--- src/rtl/dot8_acc_pkg.sv ---
// dot8_acc_pkg: shared tag type, FP zero constant and slot width helper
package dot8_acc_pkg;
  localparam int ID_W = 8;
  localparam logic [31:0] FP_ZERO = 32'h0000_0000;
  typedef struct packed {
    logic busy;
    logic last;
    logic [ID_W-1:0] id;
  } tag_t;
  function automatic int slot_w(input int n);
    return (n > 1) ? $clog2(n) : 1;
  endfunction
endpackage

--- src/rtl/dot8_acc_fifo.sv ---
// dot8_acc_fifo: show-ahead synchronous FIFO with occupancy count
module dot8_acc_fifo #(
  parameter int W = 40,
  parameter int DEPTH = 16,
  localparam int AW = $clog2(DEPTH)
) (
  input  logic          clk,
  input  logic          rst,
  input  logic          i_push,
  input  logic [W-1:0]  i_data,
  input  logic          i_pop,
  output logic [W-1:0]  o_data,
  output logic [AW:0]   o_count
);
  logic [W-1:0] r_mem [DEPTH];
  logic [AW-1:0] r_wp, r_rp;
  logic [AW:0] r_cnt;
  logic w_push, w_pop;
  assign w_push = i_push & (r_cnt != (AW+1)'(DEPTH));
  assign w_pop = i_pop & (r_cnt != '0);
  assign o_data = r_mem[r_rp];
  assign o_count = r_cnt;
  // storage is not reset; only the pointers define validity
  always_ff @(posedge clk) begin
    if (w_push) r_mem[r_wp] <= i_data;
  end
  // pointer and occupancy bookkeeping
  always_ff @(posedge clk or posedge rst) begin
    if (rst) begin
      r_wp <= '0;
      r_rp <= '0;
      r_cnt <= '0;
    end else begin
      r_wp <= r_wp + AW'(w_push);
      r_rp <= r_rp + AW'(w_pop);
      r_cnt <= r_cnt + (AW+1)'(w_push) - (AW+1)'(w_pop);
    end
  end
endmodule

--- src/rtl/dot8_acc_sched.sv ---
// dot8_acc_sched: interleaved accumulation scheduler around the dot8 FP pipeline
module dot8_acc_sched
  import dot8_acc_pkg::*;
#(
  parameter int DATA_WIDTH = 32,
  parameter int VECTOR_LENGTH = 8,
  parameter int DOT_LATENCY = 12,
  parameter int ID_WIDTH = ID_W,
  parameter int OUT_DEPTH = 16,
  localparam int VW = DATA_WIDTH * VECTOR_LENGTH,
  localparam int SW = slot_w(DOT_LATENCY),
  localparam int CW = $clog2(OUT_DEPTH) + 1
) (
  input  logic                  clk,
  input  logic                  rst,
  input  logic                  in_valid,
  output logic                  in_ready,
  input  logic                  in_first,
  input  logic                  in_last,
  input  logic [ID_WIDTH-1:0]   in_id,
  input  logic [VW-1:0]         in_a,
  input  logic [VW-1:0]         in_b,
  output logic [SW-1:0]         slot_id,
  output logic                  slot_cont,
  output logic                  dot_ena,
  output logic [VW-1:0]         dot_a,
  output logic [VW-1:0]         dot_b,
  output logic [DATA_WIDTH-1:0] dot_acc,
  input  logic [DATA_WIDTH-1:0] dot_result,
  output logic                  out_valid,
  input  logic                  out_ready,
  output logic [DATA_WIDTH-1:0] out_data,
  output logic [ID_WIDTH-1:0]   out_id,
  output logic                  busy,
  output logic                  err
);
  tag_t r_tag [DOT_LATENCY];
  tag_t w_head, w_issue;
  logic r_ena, r_err;
  logic [SW-1:0] r_slot;
  logic [CW-1:0] r_cred, w_cnt;
  logic w_acc, w_recirc, w_push, w_pop, w_dec, w_any;
  assign w_head = r_tag[DOT_LATENCY-1];
  assign slot_cont = w_head.busy & ~w_head.last;
  assign w_acc = in_valid & (in_first == ~slot_cont) & (~in_last | (r_cred != '0)) & r_ena;
  assign w_recirc = ~w_acc & slot_cont;
  assign w_dec = w_acc & in_last;
  assign w_push = w_head.busy & w_head.last;
  assign w_pop = out_valid & out_ready;
  assign in_ready = w_acc;
  assign dot_ena = r_ena;
  assign slot_id = r_slot;
  assign err = r_err;
  assign dot_a = w_acc ? in_a : '0;
  assign dot_b = w_acc ? in_b : '0;
  assign dot_acc = (w_acc & ~in_first) | w_recirc ? dot_result : DATA_WIDTH'(FP_ZERO);
  assign w_issue = w_acc ? tag_t'{busy: 1'b1, last: in_last, id: in_id} : (w_recirc ? w_head : tag_t'('0));
  assign out_valid = w_cnt != '0;
  assign busy = w_any | out_valid;
  // any occupied slot anywhere in the delay line keeps the block busy
  always_comb begin
    w_any = 1'b0;
    for (int i = 0; i < DOT_LATENCY; i++) w_any = w_any | r_tag[i].busy;
  end
  // tag delay line tracks which element each pipeline stage belongs to
  always_ff @(posedge clk or posedge rst) begin
    if (rst) begin
      for (int i = 0; i < DOT_LATENCY; i++) r_tag[i] <= '0;
    end else begin
      r_tag[0] <= w_issue;
      for (int i = 1; i < DOT_LATENCY; i++) r_tag[i] <= r_tag[i-1];
    end
  end
  // enable, slot counter, credits and sticky protocol error
  always_ff @(posedge clk or posedge rst) begin
    if (rst) begin
      r_ena <= 1'b0;
      r_slot <= '0;
      r_cred <= CW'(OUT_DEPTH);
      r_err <= 1'b0;
    end else begin
      r_ena <= 1'b1;
      r_slot <= r_ena ? ((r_slot == SW'(DOT_LATENCY-1)) ? '0 : r_slot + 1'b1) : r_slot;
      r_cred <= r_cred - CW'(w_dec) + CW'(w_pop);
      r_err <= r_err | (in_valid & (in_first == slot_cont));
    end
  end
  dot8_acc_fifo #(.W(DATA_WIDTH + ID_WIDTH), .DEPTH(OUT_DEPTH)) u_fifo (
    .clk(clk),
    .rst(rst),
    .i_push(w_push),
    .i_data({dot_result, w_head.id}),
    .i_pop(w_pop),
    .o_data({out_data, out_id}),
    .o_count(w_cnt)
  );
endmodule

--- config.mk ---
export PLATFORM = ihp-sg13g2
export DESIGN_NAME = dot8_acc_sched
export DESIGN_NICKNAME = d
export VERILOG_FILES = /design/src/rtl/dot8_acc_pkg.sv /design/src/rtl/dot8_acc_fifo.sv /design/src/rtl/dot8_acc_sched.sv
export SDC_FILE = /design/constraint.sdc
export NUM_CORES = 1
export LEC_CHECK = 0
export ABC_AREA = 1
export BUFFER_PORTS_ARGS = -buffer_cell sg13g2_buf_2
export CAP_MARGIN = 5
export CORE_MARGIN = 17
export CORE_UTILIZATION = 54
export CTS_CLUSTER_SIZE = 6
export DETAILED_ROUTE_END_ITERATION = 7
export GPL_ROUTABILITY_DRIVEN = 0
export PLACE_DENSITY = 0.93
export SLEW_MARGIN = 15
export SYNTH_ARGS = -nofsm -noshare
export SYNTH_HDL_FRONTEND = slang
export SYNTH_HIERARCHICAL = 1
export SYNTH_SLANG_ARGS = --single-unit
export TNS_END_PERCENT = 30
--- constraint.sdc ---
create_clock -name clk -period 3.2 [get_ports clk]
set_input_delay 0 -clock clk [delete_from_list [all_inputs] [get_ports clk]]
set_output_delay 0 -clock clk [all_outputs]
set_load 0.005 [all_outputs]
Word level (Yosys, flattened, before mapping)
Memory sizes are Yosys's and may differ from the RTL's.
Cells that the tools add are included.
{"block": "totals", "regBits": 144, "latchBits": 0, "ram_bits": 640, "romBits": 0, "in_bits": 558, "output_inout_bits": 594, "elab_cells": 97, "memories": 1}
{"memory": "u_fifo.r_mem", "words": 16, "width": 40, "rd": 1, "rd_clocked_by_memory_dff": 0, "wr": 1, "line_no": "dot8_acc_fifo.sv:15", "rtl": "logic [W-1:0] r_mem [DEPTH];"}
{"block": "classes", "addsub": 7, "n_mul": 0, "div_mod_pow": 0, "magnitude_cmp": 0, "eq_ne": 4, "n_shift": 0, "muxes": 8, "bitwise_logic": 32, "n_reduce_logical": 2}
{"operator": "256-bit 2-to-1 mux", "count": 2}
{"operator": "32-bit 2-to-1 mux", "count": 1}
{"operator": "10-bit 2-to-1 mux", "count": 2}
{"operator": "1-bit OR", "count": 15}
{"operator": "1-bit bitwise AND", "count": 12}
{"operator": "5-bit by 1-bit adder with 5-bit output", "count": 2}
{"operator": "5-bit nonzero test", "count": 2}
{"operator": "5-bit by 1-bit subtractor with 5-bit output", "count": 2}
{"operator": "4-bit by 1-bit adder with 4-bit output", "count": 2}
{"operator": "5-bit inequality test (second input constant)", "count": 1}
{"operator": "1-bit NOT", "count": 5}
{"operator": "4-bit by 1-bit adder with 4-bit output (second input constant)", "count": 1}
{"operator": "4-bit == test (second input constant)", "count": 1}
{"operator": "4-bit 2-to-1 mux", "count": 1}
{"operator": "1-bit == test", "count": 2}
{"operator": "1-bit 2-to-1 mux", "count": 2}

Depth between registers and ports, before layout
Gate-level depths: netlist of run 1.
{"block": "logic_depth", "ltp_word": 12, "depth_mapped": 13, "mapped_depth_nobuf": 12}

Modules after synthesis
The synthesis of run 1 kept the hierarchy.
{"mod": "dot8_acc_fifo", "n_inst": 1, "cells_each": 3624, "area_each_um2": 58584.9, "seq_area_each_um2": 31989.7}
{"mod": "dot8_acc_sched", "n_inst": 1, "cells_each": 831, "area_each_um2": 12624.6, "seq_area_each_um2": 6417.5}

Worst setup path after synthesis of run 1
No wires, ideal clock.
{"block": "synth_path", "path_kind": "flip-flop to flip-flop", "from": "reg r_tag[9] (netlist name)", "to": "reg r_cred[4]", "setup_time_ps": 122, "arrival_time_ps": 1118, "t_required_ps": 3078, "path_slack_ps": 1960, "path_stages_with_launch": 13, "n_path_buf": 2, "synth_period_minus_slack_ps": 1240, "cell_sequence": "dfrbpq_1 -> nand2_2 -> buf_4 -> nand2_2 -> nand3_1 -> nor2b_2 -> nand3_1 -> buf_4 -> a21oi_2 -> nand4_1 -> nand2_1 -> nand2_1 -> xnor2_1"}
{"block": "synth_between", "elab_chain_cells": 9}
{"element": "start: declaration", "line_no": "dot8_acc_sched.sv:37", "rtl": "tag_t r_tag [DOT_LATENCY];"}
{"element": "1-bit bitwise AND", "line_no": "dot8_acc_sched.sv:44", "rtl": "assign slot_cont = w_head.busy & ~w_head.last;"}
{"element": "1-bit NOT", "line_no": "dot8_acc_sched.sv:45", "rtl": "assign w_acc = in_valid & (in_first == ~slot_cont) & (~in_last | (r_cred != '0)) & r_ena;"}
{"element": "1-bit == test", "line_no": "dot8_acc_sched.sv:45"}
{"element": "1-bit bitwise AND (3 in series)", "line_no": "dot8_acc_sched.sv:45"}
{"element": "via in_ready", "line_no": "dot8_acc_sched.sv:17", "rtl": "output logic in_ready,"}
{"element": "1-bit bitwise AND", "line_no": "dot8_acc_sched.sv:47", "rtl": "assign w_dec = w_acc & in_last;"}
{"element": "5-bit by 1-bit subtractor with 5-bit output", "line_no": "dot8_acc_sched.sv:84", "rtl": "r_cred <= r_cred - CW'(w_dec) + CW'(w_pop);"}
{"element": "5-bit by 1-bit adder with 5-bit output", "line_no": "dot8_acc_sched.sv:84"}
{"element": "end signal: assignment", "line_no": "dot8_acc_sched.sv:79", "rtl": "r_cred <= CW'(OUT_DEPTH);"}
{"element": "end signal: assignment", "line_no": "dot8_acc_sched.sv:84"}
{"element": "end: declaration", "line_no": "dot8_acc_sched.sv:41", "rtl": "logic [CW-1:0] r_cred, w_cnt;"}
The timed path passes the listed nets, and every way through them passes these cells.
A chain may end at the register's enable or synchronous reset.

Worst setup path after layout of run 1
{"block": "layout_path", "from": "reg u_fifo.r_rp[2]", "to": "out out_data[13]"}
{"block": "layout_between", "elab_chain_cells": 1}
{"element": "start: declaration", "line_no": "dot8_acc_fifo.sv:16", "rtl": "logic [AW-1:0] r_wp, r_rp;"}
{"element": "start signal: assignment", "line_no": "dot8_acc_fifo.sv:35", "rtl": "r_rp <= r_rp + AW'(w_pop);"}
{"element": "memory 16 x 40 bit"}
{"element": "end: declaration", "line_no": "dot8_acc_sched.sv:32", "rtl": "output logic [DATA_WIDTH-1:0] out_data,"}
Every way passes these cells.

==> results of run 1 <==
[cells in the final DEF, fill, tap and decap left out, drive strengths merged]
| cell | count |
|---|---|
| a21o | 1 |
| a21oi | 242 |
| a22oi | 8 |
| and2 | 14 |
| and3 | 1 |
| antennanp | 29 |
| buf | 1924 |
| dfrbpq | 784 |
| dlygate4sd3 | 42 |
| inv | 310 |
| nand2 | 797 |
| nand2b | 110 |
| nand3 | 318 |
| nand4 | 6 |
| nor2 | 17 |
| nor2b | 548 |
| nor3 | 2 |
| nor4 | 3 |
| o21ai | 882 |
| or2 | 1 |
| or4 | 1 |
| tiehi | 641 |
| xnor2 | 15 |
| xor2 | 4 |
[final timing paths]
path                                    from              endpoint  slack [ns]  cells past startpoint
setup / recovery              u_fifo/r_rp[2]          out_data[13]        0.25                     13
max in group asynchronous                rst             r_tag[65]        1.53                      7
hold / removal                dot_result[18]  u_fifo/r_mem[15][26]        0.09                      4
min in group asynchronous                rst     u_fifo/o_count[2]        0.42                      3
hold reg to reg                   r_tag[100]             r_tag[90]        0.19                      0
setup reg to reg           u_fifo/o_count[2]   u_fifo/r_mem[3][17]        0.83                     13
[logic make-up (layout without fill, tap and decap cells)]
group	after synthesis	in the layout	share of synthesized area
flip-flops	784	784	0.539
other	2	670	0.000204
XOR/XNOR	19	19	0.00387
buffers and inverters	699	2276	0.0998
AND/OR/NAND/NOR	1818	1818	0.212
AO/OA/AOI/OAI	1133	1133	0.145
[worst max-delay path, delay by kind of cell, from the launching register on]
family	cells	cell delay [ns]
AO/OA/AOI/OAI	2	0.27
AND/OR/NAND/NOR	3	0.34
buffers and inverters	8	1.64
flip-flops	1	0.33
[power by group]
part,total (mW),internal [mW],switching [mW]
Clock,12.2,8.32,3.92
Sequential,13.7,13.3,0.398
Combinational,8.20,2.32,5.87
[registers in the layout (all words and copies together) (netlist names)]
register        cells
slot_id             4
u_fifo/r_wp         4
r_tag             120
dot_ena             1
err                 1
r_cred              5
u_fifo/r_rp         4
u_fifo/r_mem      640
u_fifo/o_count      5
[metal layers]
metal,vias up,share of wire
Metal5,-,0.046
Metal1,18900,-
Metal2,24100,0.38
Metal3,7980,0.36
Metal4,954,0.22
[final cells by class]
| type | instances | area (sq um) | area share |
|---|---|---|---|
| antenna | 29 | 158 | 0.00167 |
| clock buffer | 183 | 8300 | 0.0880 |
| clock inverter | 1 | 7.26 | 0.0000769 |
| inverter | 309 | 1700 | 0.0180 |
| multi-input combinational | 2970 | 25700 | 0.272 |
| sequential | 784 | 38400 | 0.407 |
| tie | 641 | 4650 | 0.0493 |
| timing repair buffer | 1783 | 15500 | 0.164 |
==> run metrics, run 1 <==
outcome finished, violations left; failing checks max-fanout violations; I/O Pins 1152; Main synth FF type dfrbpq_1; Synth top cells by count o21ai_1 (882), nand2_1 (788), dfrbpq_1 (784); Synth Cell Area 71200 sq um; crit path DAT 2.95 ns; Synth cell types 33; Chip Width 397 microns; clk slew on worst S/H paths 0.02 ns; CTS resizes 0; Worst setup EP type output pin; die area 158000 sq um; first-pass GRT wire length 504000 microns; placed insts 6445; most used cell, CP buf_1; drt pass-1 iters 7; Inserted Clock Buffers 180; GRT Overall Usage 0.302; wl on Metal2 145000 microns; CTS Root Cell buf_16; n_taps 0; Area contributors post-synth dfrbpq_1 (54%), o21ai_1 (11%), nand2_1 (8.0%); Clock Tree Buf Depth 4; initial detailed-routing violation count 9222; final instance area 94400 sq um; Worst EP required 3.20 ns; global routing Metal3 resource utilization 0.389; Routed Antenna Nets 0; CTS tree done; Hold Worst Slack 0.0855 ns; antenna violations before repair 28; Least-Margin Pin Slew 0.592 ns; crit path kind reg2out; vias in the first global route 46.8k; MaxCap Viol Count 0; post-synth top area share 0.539; # setup viols final 0; Post-Syn Instances 4455; P&R area growth vs syn 32.5%; Post-route DRC 0; Die Y 397 microns; post-DP HPWL 254000 microns; Final Net Count 7227; syn avg cell area 16.0 sq um; worst min-delay path class in2reg; GRT Metal2 Usage 0.672; max-slew violations 0; Metal4 routed WL 85000 microns; Starting Density 0.547; Slew Limit Headroom 0.764; Final Critical Period 2.95 ns; hold_buf cts 42; Placed Area 85200 sq um; Fillers 4539; biggest cell delay along the critical path 0.33 ns; drt total wl 384000 microns; cell taking the most area after synthesis dfrbpq_1; Setup Skew 0.0161 ns; share of cells above drive strength 1 0.206; critical path cell sequence buf_1, buf_1, buf_1, buf_1, buf_1, buf_1, buf_1, a21oi_1, o21ai_1, nand3_1, nand3_1, nand2_1, buf_2; worst-skew pair later-pin latency 0.40 ns; Post-Route Utilization 0.725; worst-path fanout max 8; post-route total power 34.1 mW; I/O Buffers 1151; H-tree levels 5; Clock Sinks 784; post-CTS setup buffer count 0; Overflow after GRT 0; slowest cell on the critical path dfrbpq_1; via/cell ratio 7.75; GRT Metal4 Usage 0.150; final setup margin 0.248 ns; vias 51.9k; Startpoint Class flip-flop; Lkg Pwr 3280 nW; Final Hold Fails 0; PD cells 361 nW/um^2; GR peak layer Metal2; most frequent cell after synthesis o21ai_1; FMAX 339 MHz; setup TNS 0 ns; largest net degree at the start of global routing 17; pins over their fanout limit 1; Core Region 130000 sq um; #FFs+latches synth 784; crit share post-route 0.923; DR WL/cell 57.3 microns; Metal3 WL 136000 microns; Syn. warnings 4; sequential element share of the synthesized area 0.539; Rows 95; pre-CTS WS 1.13 ns; Post-Layout Cell Count 6700; Peak VDD IR 14300 uV; RSZ-0062 raised after global routing no
Power figures use the tool's default switching activity.
==> run 2, diff against run 1 <==
Settings changed: ABC_AREA 1 to default.
==> run 2 against run 1 <==
  * The run still ends with max-fanout violations unresolved
  * Routed wire length fell by 18%
  * Die area hardly changed
  * Core utilization down 2.5 points
  * Combinational power is 75% lower
  * Design area fell by 3.5%
  * Global-route usage fell by 5.3 points
  * Total power decreased by 17%
  * First-iteration DRC count down 44%
  * Clock power about the same
  * Largest cell class unchanged
  * Largest power group unchanged
==> run metrics, run 2 <==
outcome finished, violations left; failing checks max-fanout violations; Fillers 4728 (+4.2%); n_taps 0 (unchanged); crit share post-route 0.862 (-0.0606); Worst EP required 3.20 ns (about the same); simple-gate share of the synthesized area 0.0864 (-0.126); I/O Buffers 1151 (unchanged); Peak VDD IR 5950 uV (-58%); Starting Density 0.547 (about the same); commonest non-fill, non-tap cell in the layout buf_2; worst-skew pair later-pin latency 0.40 ns (about the same); P&R area growth vs syn 27.9%; Core Region 130000 sq um (unchanged); Chip Width 397 microns (about the same); Setup Skew 0.0164 ns (+0.000295 ns); GRT Overall Usage 0.249 (-0.0533); FMAX 363 MHz (+7.0%); crit path DAT 2.76 ns (-0.19 ns); Slew Limit Headroom 0.620 (-0.143); commonest cells after routing, fill and taps aside buf_2 (1181), dfrbpq_1 (784), mux2_1 (651), tiehi (641), and2_1 (555); Inserted Clock Buffers 180 (unchanged); pins over their fanout limit 1 (unchanged); drt total wl 315000 microns (-18%); Synth cell types 40 (+21%); Rows 95 (unchanged); Worst setup EP type output pin; CTS resizes 0 (unchanged); antenna violations before repair 44 (+57%); Main synth FF type dfrbpq_1; Post-Syn Instances 2701 (-39%); Clock Sinks 784 (unchanged); XOR/XNOR share of the synthesized area 0.00367 (-0.000203); largest family of logic cells by synthesized area multiplexers; Synth Cell Area 71200 sq um (about the same); via/cell ratio 7.57 (-2.3%); vias 36.6k (-29%); post-DP HPWL 225000 microns (-11%); # setup viols final 0 (unchanged); #FFs+latches synth 784 (unchanged); drt pass-1 iters 6 (-1); WP buf/inv 5 (-3); placed insts 4581 (-29%); Post-route DRC 0 (unchanged); mux cell area share after synthesis 0.252 (+0.252); critical path cell sequence nor2b_2, xnor2_1, nand3b_1, a21oi_2, buf_8, buf_2, buf_1, buf_1, and2_1, buf_2; CTS Root Cell buf_16; Die Y 397 microns (about the same); initial detailed-routing violation count 5144 (-44%); first-pass GRT wire length 405000 microns (-20%); post-synth top area share 0.539 (about the same); Post-Layout Cell Count 4834 (-28%); slowest cell on the critical path a21oi_2; worst min-delay path class in2reg; post-CTS setup buffer count 0 (unchanged); worst-path fanout max 8 (unchanged); syn avg cell area 26.4 sq um (+65%); Routed Antenna Nets 0 (unchanged); CTS tree done; Largest regs u_fifo/r_mem (640), r_tag (120); die area 158000 sq um (about the same); cell taking the most area after synthesis dfrbpq_1; number of flip-flops under the largest register name 640 (unchanged); vias in the first global route 34.0k (-27%); Syn. warnings 4 (unchanged); Top Family by Delay on Critical Path buffers and inverters; Clock Tree Buf Depth 4 (unchanged); hold_buf cts 45 (+7.1%); Area contributors post-synth dfrbpq_1 (54%), mux2_1 (17%), mux4_1 (8.6%); max-slew violations 0 (unchanged); setup TNS 0 ns (unchanged); Lkg Pwr 3390 nW (+3.4%); share of cells above drive strength 1 0.288 (+0.0824); Final Critical Period 2.76 ns (-0.194 ns); post-synthesis compound-gate area fraction 0.0152 (-0.130); largest net degree at the start of global routing 17 (unchanged); Largest Register u_fifo/r_mem; RSZ-0062 raised after global routing no; Overflow after GRT 0 (unchanged); DR WL/cell 65.2 microns (+14%); crit path kind reg2out; Least-Margin Pin Slew 0.952 ns (+0.360 ns); I/O Pins 1152 (unchanged); clk slew on worst S/H paths 0.02 ns (about the same); sequential element share of the synthesized area 0.539 (about the same); MaxCap Viol Count 0 (unchanged); Startpoint Class flip-flop; biggest cell delay along the critical path 0.40 ns (+0.07 ns); FF-to-FF setup slack 0.46 ns (-0.37 ns); Final Net Count 5366 (-26%); H-tree levels 5 (unchanged); Synth top cells by count dfrbpq_1 (784), mux2_1 (651), and2_1 (555); most frequent cell after synthesis dfrbpq_1; Final Hold Fails 0 (unchanged); PD cells 311 nW/um^2 (-14%)
run 2: changes by cell type in the layout (fill, tap and decap cells not counted), moves of 218 or more:
cell,before,now
and2_1,14,555
o21ai_1,882,7
buf_1,576,358
nand3_1,318,9
a21oi_1,240,7
nor2b_1,547,4
mux2_1,0,651
inv_1,305,9
nand2_1,788,54
run 2: per-layer routing:
layer	GRT usage	wire (microns)	up-vias
Metal1	-	-	13900
Metal2	0.559	131000	18400
Metal3	0.371	132000	3989
Metal4	0.0785	46200	384
Metal5	0.0126	5780	-
run 2: cell families (layout without fill, tap and decap cells):
family	after synthesis	count (layout)
flip-flops	784	784
AND/OR/NAND/NOR	675	675
AO/OA/AOI/OAI	101	101
XOR/XNOR	18	18
other	2	665
multiplexers	812	812
buffers and inverters	309	1779
run 2: final timing paths:
check / depth (start not counted) / startpoint / to
max: 10 / r_tag[9] / dot_b[243]
min: 6 / out_ready / r_cred[4]
max reg2reg: 7 / r_tag[8] / u_fifo/r_mem[9][31]
min reg2reg: 0 / r_tag[40] / r_tag[30]
max in group asynchronous: 8 / rst / r_tag[26]
min in group asynchronous: 3 / rst / u_fifo/r_rp[3]
run 2: cell type report:
| type | count | area, sq um | area share |
|---|---|---|---|
| Tie cell | 641 | 4650 | 0.0511 |
| Sequential cell | 784 | 38400 | 0.422 |
| Inverter | 9 | 49.0 | 0.000538 |
| Clock inverter | 1 | 7.26 | 0.0000797 |
| Timing Repair Buffer | 1586 | 14100 | 0.155 |
| Clock buffer | 183 | 8300 | 0.0912 |
| Multi-Input combinational cell | 1606 | 25400 | 0.279 |
| Antenna cell | 24 | 131 | 0.00143 |
run 2: where the power goes:
part	switching, mW	internal [mW]	total, mW
registers	0.313	13.8	14.1
clock network	3.84	8.31	12.2
logic	1.19	0.880	2.07
run 2: stage by stage:
step | hold slack (ns) | total power, mW | util | cell area (sq um) | setup WS, ns
CTS | 0.0102 | 27.9 | 0.699 | 90900 | 0.542
finish | 0.134 | 28.4 | 0.700 | 91100 | 0.442
floorplan | 0.0583 | 15.2 | - | 75800 | 0.753
global route | 0.0882 | 28.6 | 0.699 | 91000 | 0.277
global placement | 0.184 | 15.8 | 0.629 | 81900 | 0.899
detailed placement | 0.184 | 15.9 | 0.629 | 81900 | 0.850
run 2: worst register-to-register path: stages, from the launching register on:
cell	delay, ns
dfrbpq_1	0.24
and2_1	0.27
o21ai_1	0.26
buf_1	0.20
nor4_1	0.78
buf_2	0.36
buf_1	0.28
mux2_1	0.23
==> run 3, diff against run 2 <==
Settings changed: CORE_MARGIN 17 to 22.
==> run 3 against run 2 <==
  * The flow still finishes with violations (max-fanout violations)
  * Core utilization decreased by 0.14 points
  * Worst hold slack lost 0.050 ns
  * First-iteration DRC count shrank 5.9%
  * Non-clock buffer count is 1 lower
  * Flip-flop and latch count is the same
  * Clock power is essentially flat
  * Design area is essentially flat
  * Clock-buffer cell count unchanged
  * Combinational power hardly changed
  * Total power about the same
  * Die area is 5.1% higher
  * Global-route usage decreased by 1.2 points
==> run metrics, run 3 (synthesis results as in run 2) <==
drt pass-1 iters 5 (-1); Least-Margin Pin Slew 0.783 ns (-0.169 ns); Starting Density 0.546 (-0.000724); CTS resizes 0 (unchanged); commonest cells after routing, fill and taps aside buf_2 (1167), dfrbpq_1 (784), mux2_1 (651), tiehi (641), and2_1 (555); hold_buf cts 45 (unchanged); vias in the first global route 34.3k (+0.74%); post-DP HPWL 224000 microns (-0.46%); drt total wl 314000 microns (-0.52%); biggest cell delay along the critical path 0.44 ns (+0.04 ns); Largest Register u_fifo/r_mem; Final Net Count 5365 (-0.019%); Inserted Clock Buffers 180 (unchanged); post-CTS setup buffer count 0 (unchanged); CTS tree done; share of cells above drive strength 1 0.285 (-0.00306); wl on Metal2 140000 microns (+6.9%); Post-route DRC 0 (unchanged); Metal3 WL 121000 microns (-8.4%); reg-to-reg startpoint u_fifo/o_count[4]; outcome finished, violations left; worst min-delay path class in2reg; most used cell, CP buf_1; clk slew on worst S/H paths 0.02 ns (about the same); critical path cell sequence buf_1, buf_1, buf_1, mux4_1, a22oi_1, nand2_1, buf_2; crit path kind reg2out; P&R area growth vs syn 27.8% (about the same); Largest regs u_fifo/r_mem (640), r_tag (120); post-route total power 28.3 mW (about the same); Metal4 routed WL 46600 microns (+0.86%); Lkg Pwr 3400 nW (+0.22%); commonest non-fill, non-tap cell in the layout buf_2; crit share post-route 0.833 (-0.0292); failing checks max-fanout violations; die area 166000 sq um (+5.1%); R2R Path End u_fifo/r_mem[9][16]; Post-Layout Cell Count 4830 (-0.083%); Final Critical Period 2.66 ns (-0.0936 ns); antenna violations before repair 38 (-14%); Worst EP required 3.20 ns (about the same); Peak VDD IR 4080 uV (-31%); final setup margin 0.535 ns (+0.0936 ns); vias 36.0k (-1.8%); # setup viols final 0 (unchanged); Routed Antenna Nets 0 (unchanged); Overflow after GRT 0 (unchanged); FF-to-FF setup slack 0.60 ns (+0.14 ns); crit path DAT 2.66 ns (-0.10 ns); slowest cell on the critical path buf_1; Slew Limit Headroom 0.688 (+0.0674); MaxCap Viol Count 0 (unchanged); H-tree levels 5 (unchanged); pre-CTS WS 0.980 ns (+0.130 ns); DR WL/cell 64.9 microns (-0.44%); WP buf/inv 4 (-1); Rows 95 (unchanged); Final Hold Fails 0 (unchanged); max-slew violations 0 (unchanged); hold path depth 6 (unchanged); setup TNS 0 ns (unchanged); PD cells 311 nW/um^2 (about the same); I/O Buffers 1151 (unchanged); worst hold start out_ready; initial detailed-routing violation count 4841 (-5.9%); Clock Tree Buf Depth 4 (unchanged); n_taps 0 (unchanged); R2R cell count 8 (+1); placed insts 4580 (-0.022%); Clock Sinks 784 (unchanged); first-pass GRT wire length 404000 microns (-0.39%); number of flip-flops under the largest register name 640 (unchanged); Worst setup EP type output pin; Setup Skew 0.0167 ns (+0.000289 ns); pins over their fanout limit 1 (unchanged); CTS Root Cell buf_16; I/O Pins 1152 (unchanged); RSZ-0062 raised after global routing no; Worst Hold Path EP r_cred[4]; largest net degree at the start of global routing 17 (unchanged); GRT Overall Usage 0.237 (-0.0120); Critical Path Stages 7 (-3); Die Y 407 microns (+2.5%); Startpoint Class flip-flop; Core Region 130000 sq um (+0.13%); worst-skew pair later-pin latency 0.40 ns (about the same); via/cell ratio 7.44 (-1.7%); Chip Width 407 microns (+2.5%); FMAX 375 MHz (+3.5%); worst-path fanout max 8 (unchanged); Top Family by Delay on Critical Path buffers and inverters
-- run 3: changes by cell type in the layout (fill, tap and decap cells not counted) --
cell / change
buf_1: +14
buf_2: -14
buf_4: -1
antennanp: -3
-- run 3: layer usage --
layer	global-route usage	part of all wire
Metal5	0.0130	0.019
Metal4	0.0881	0.15
Metal3	0.326	0.39
Metal2	0.552	0.45
-- run 3: where the power goes --
group          total, mW  internal (mW)  switching [mW]
logic               2.10          0.880            1.22
clock network       12.1           8.31            3.79
registers           14.1           13.8           0.302
total               28.3           23.0            5.32
-- run 3: worst min-delay path, delay by kind of cell --
family                    cells  cell delay, ns
buffers and inverters         1            0.08
AOI/OAI and AO/OA             1            0.07
and+or+nand+nor               2            0.12
muxes                         1            0.11
xor gates and xnor gates      1            0.05
-- run 3: worst max path at each step --
stage,endpoint,slack [ns],start
2_1_floorplan,dot_ena,0.75,rst
3_3_place_gp,u_fifo/r_mem[9][11],1.07,r_tag[9]
3_5_place_dp,u_fifo/r_mem[9][16],0.98,r_tag[9]
4_1_cts,out_data[18],0.54,u_fifo/r_rp[2]
5_1_grt,out_data[18],0.35,u_fifo/r_rp[2]
6_report,out_data[18],0.54,u_fifo/r_rp[2]
-- run 3: cell type report --
class	count	area [sq um]
clock inverters	1	7.26
clock buffers	183	8300
multi-input cells	1606	25400
fillers	4755	39300
tie cells	641	4650
flip-flops and latches	784	38400
repair buffers	1585	14000
inverters	9	49.0
diodes	21	114
-- run 3: stage by stage --
step,hold slack (ns),util,cell area (sq um)
detailed placement,0.184,0.628,81800
floorplan,0.0583,-,75800
global route,0.0430,0.698,91000
CTS,0.00833,0.697,90900
finish,0.0844,0.698,91000
global placement,0.184,0.628,81800
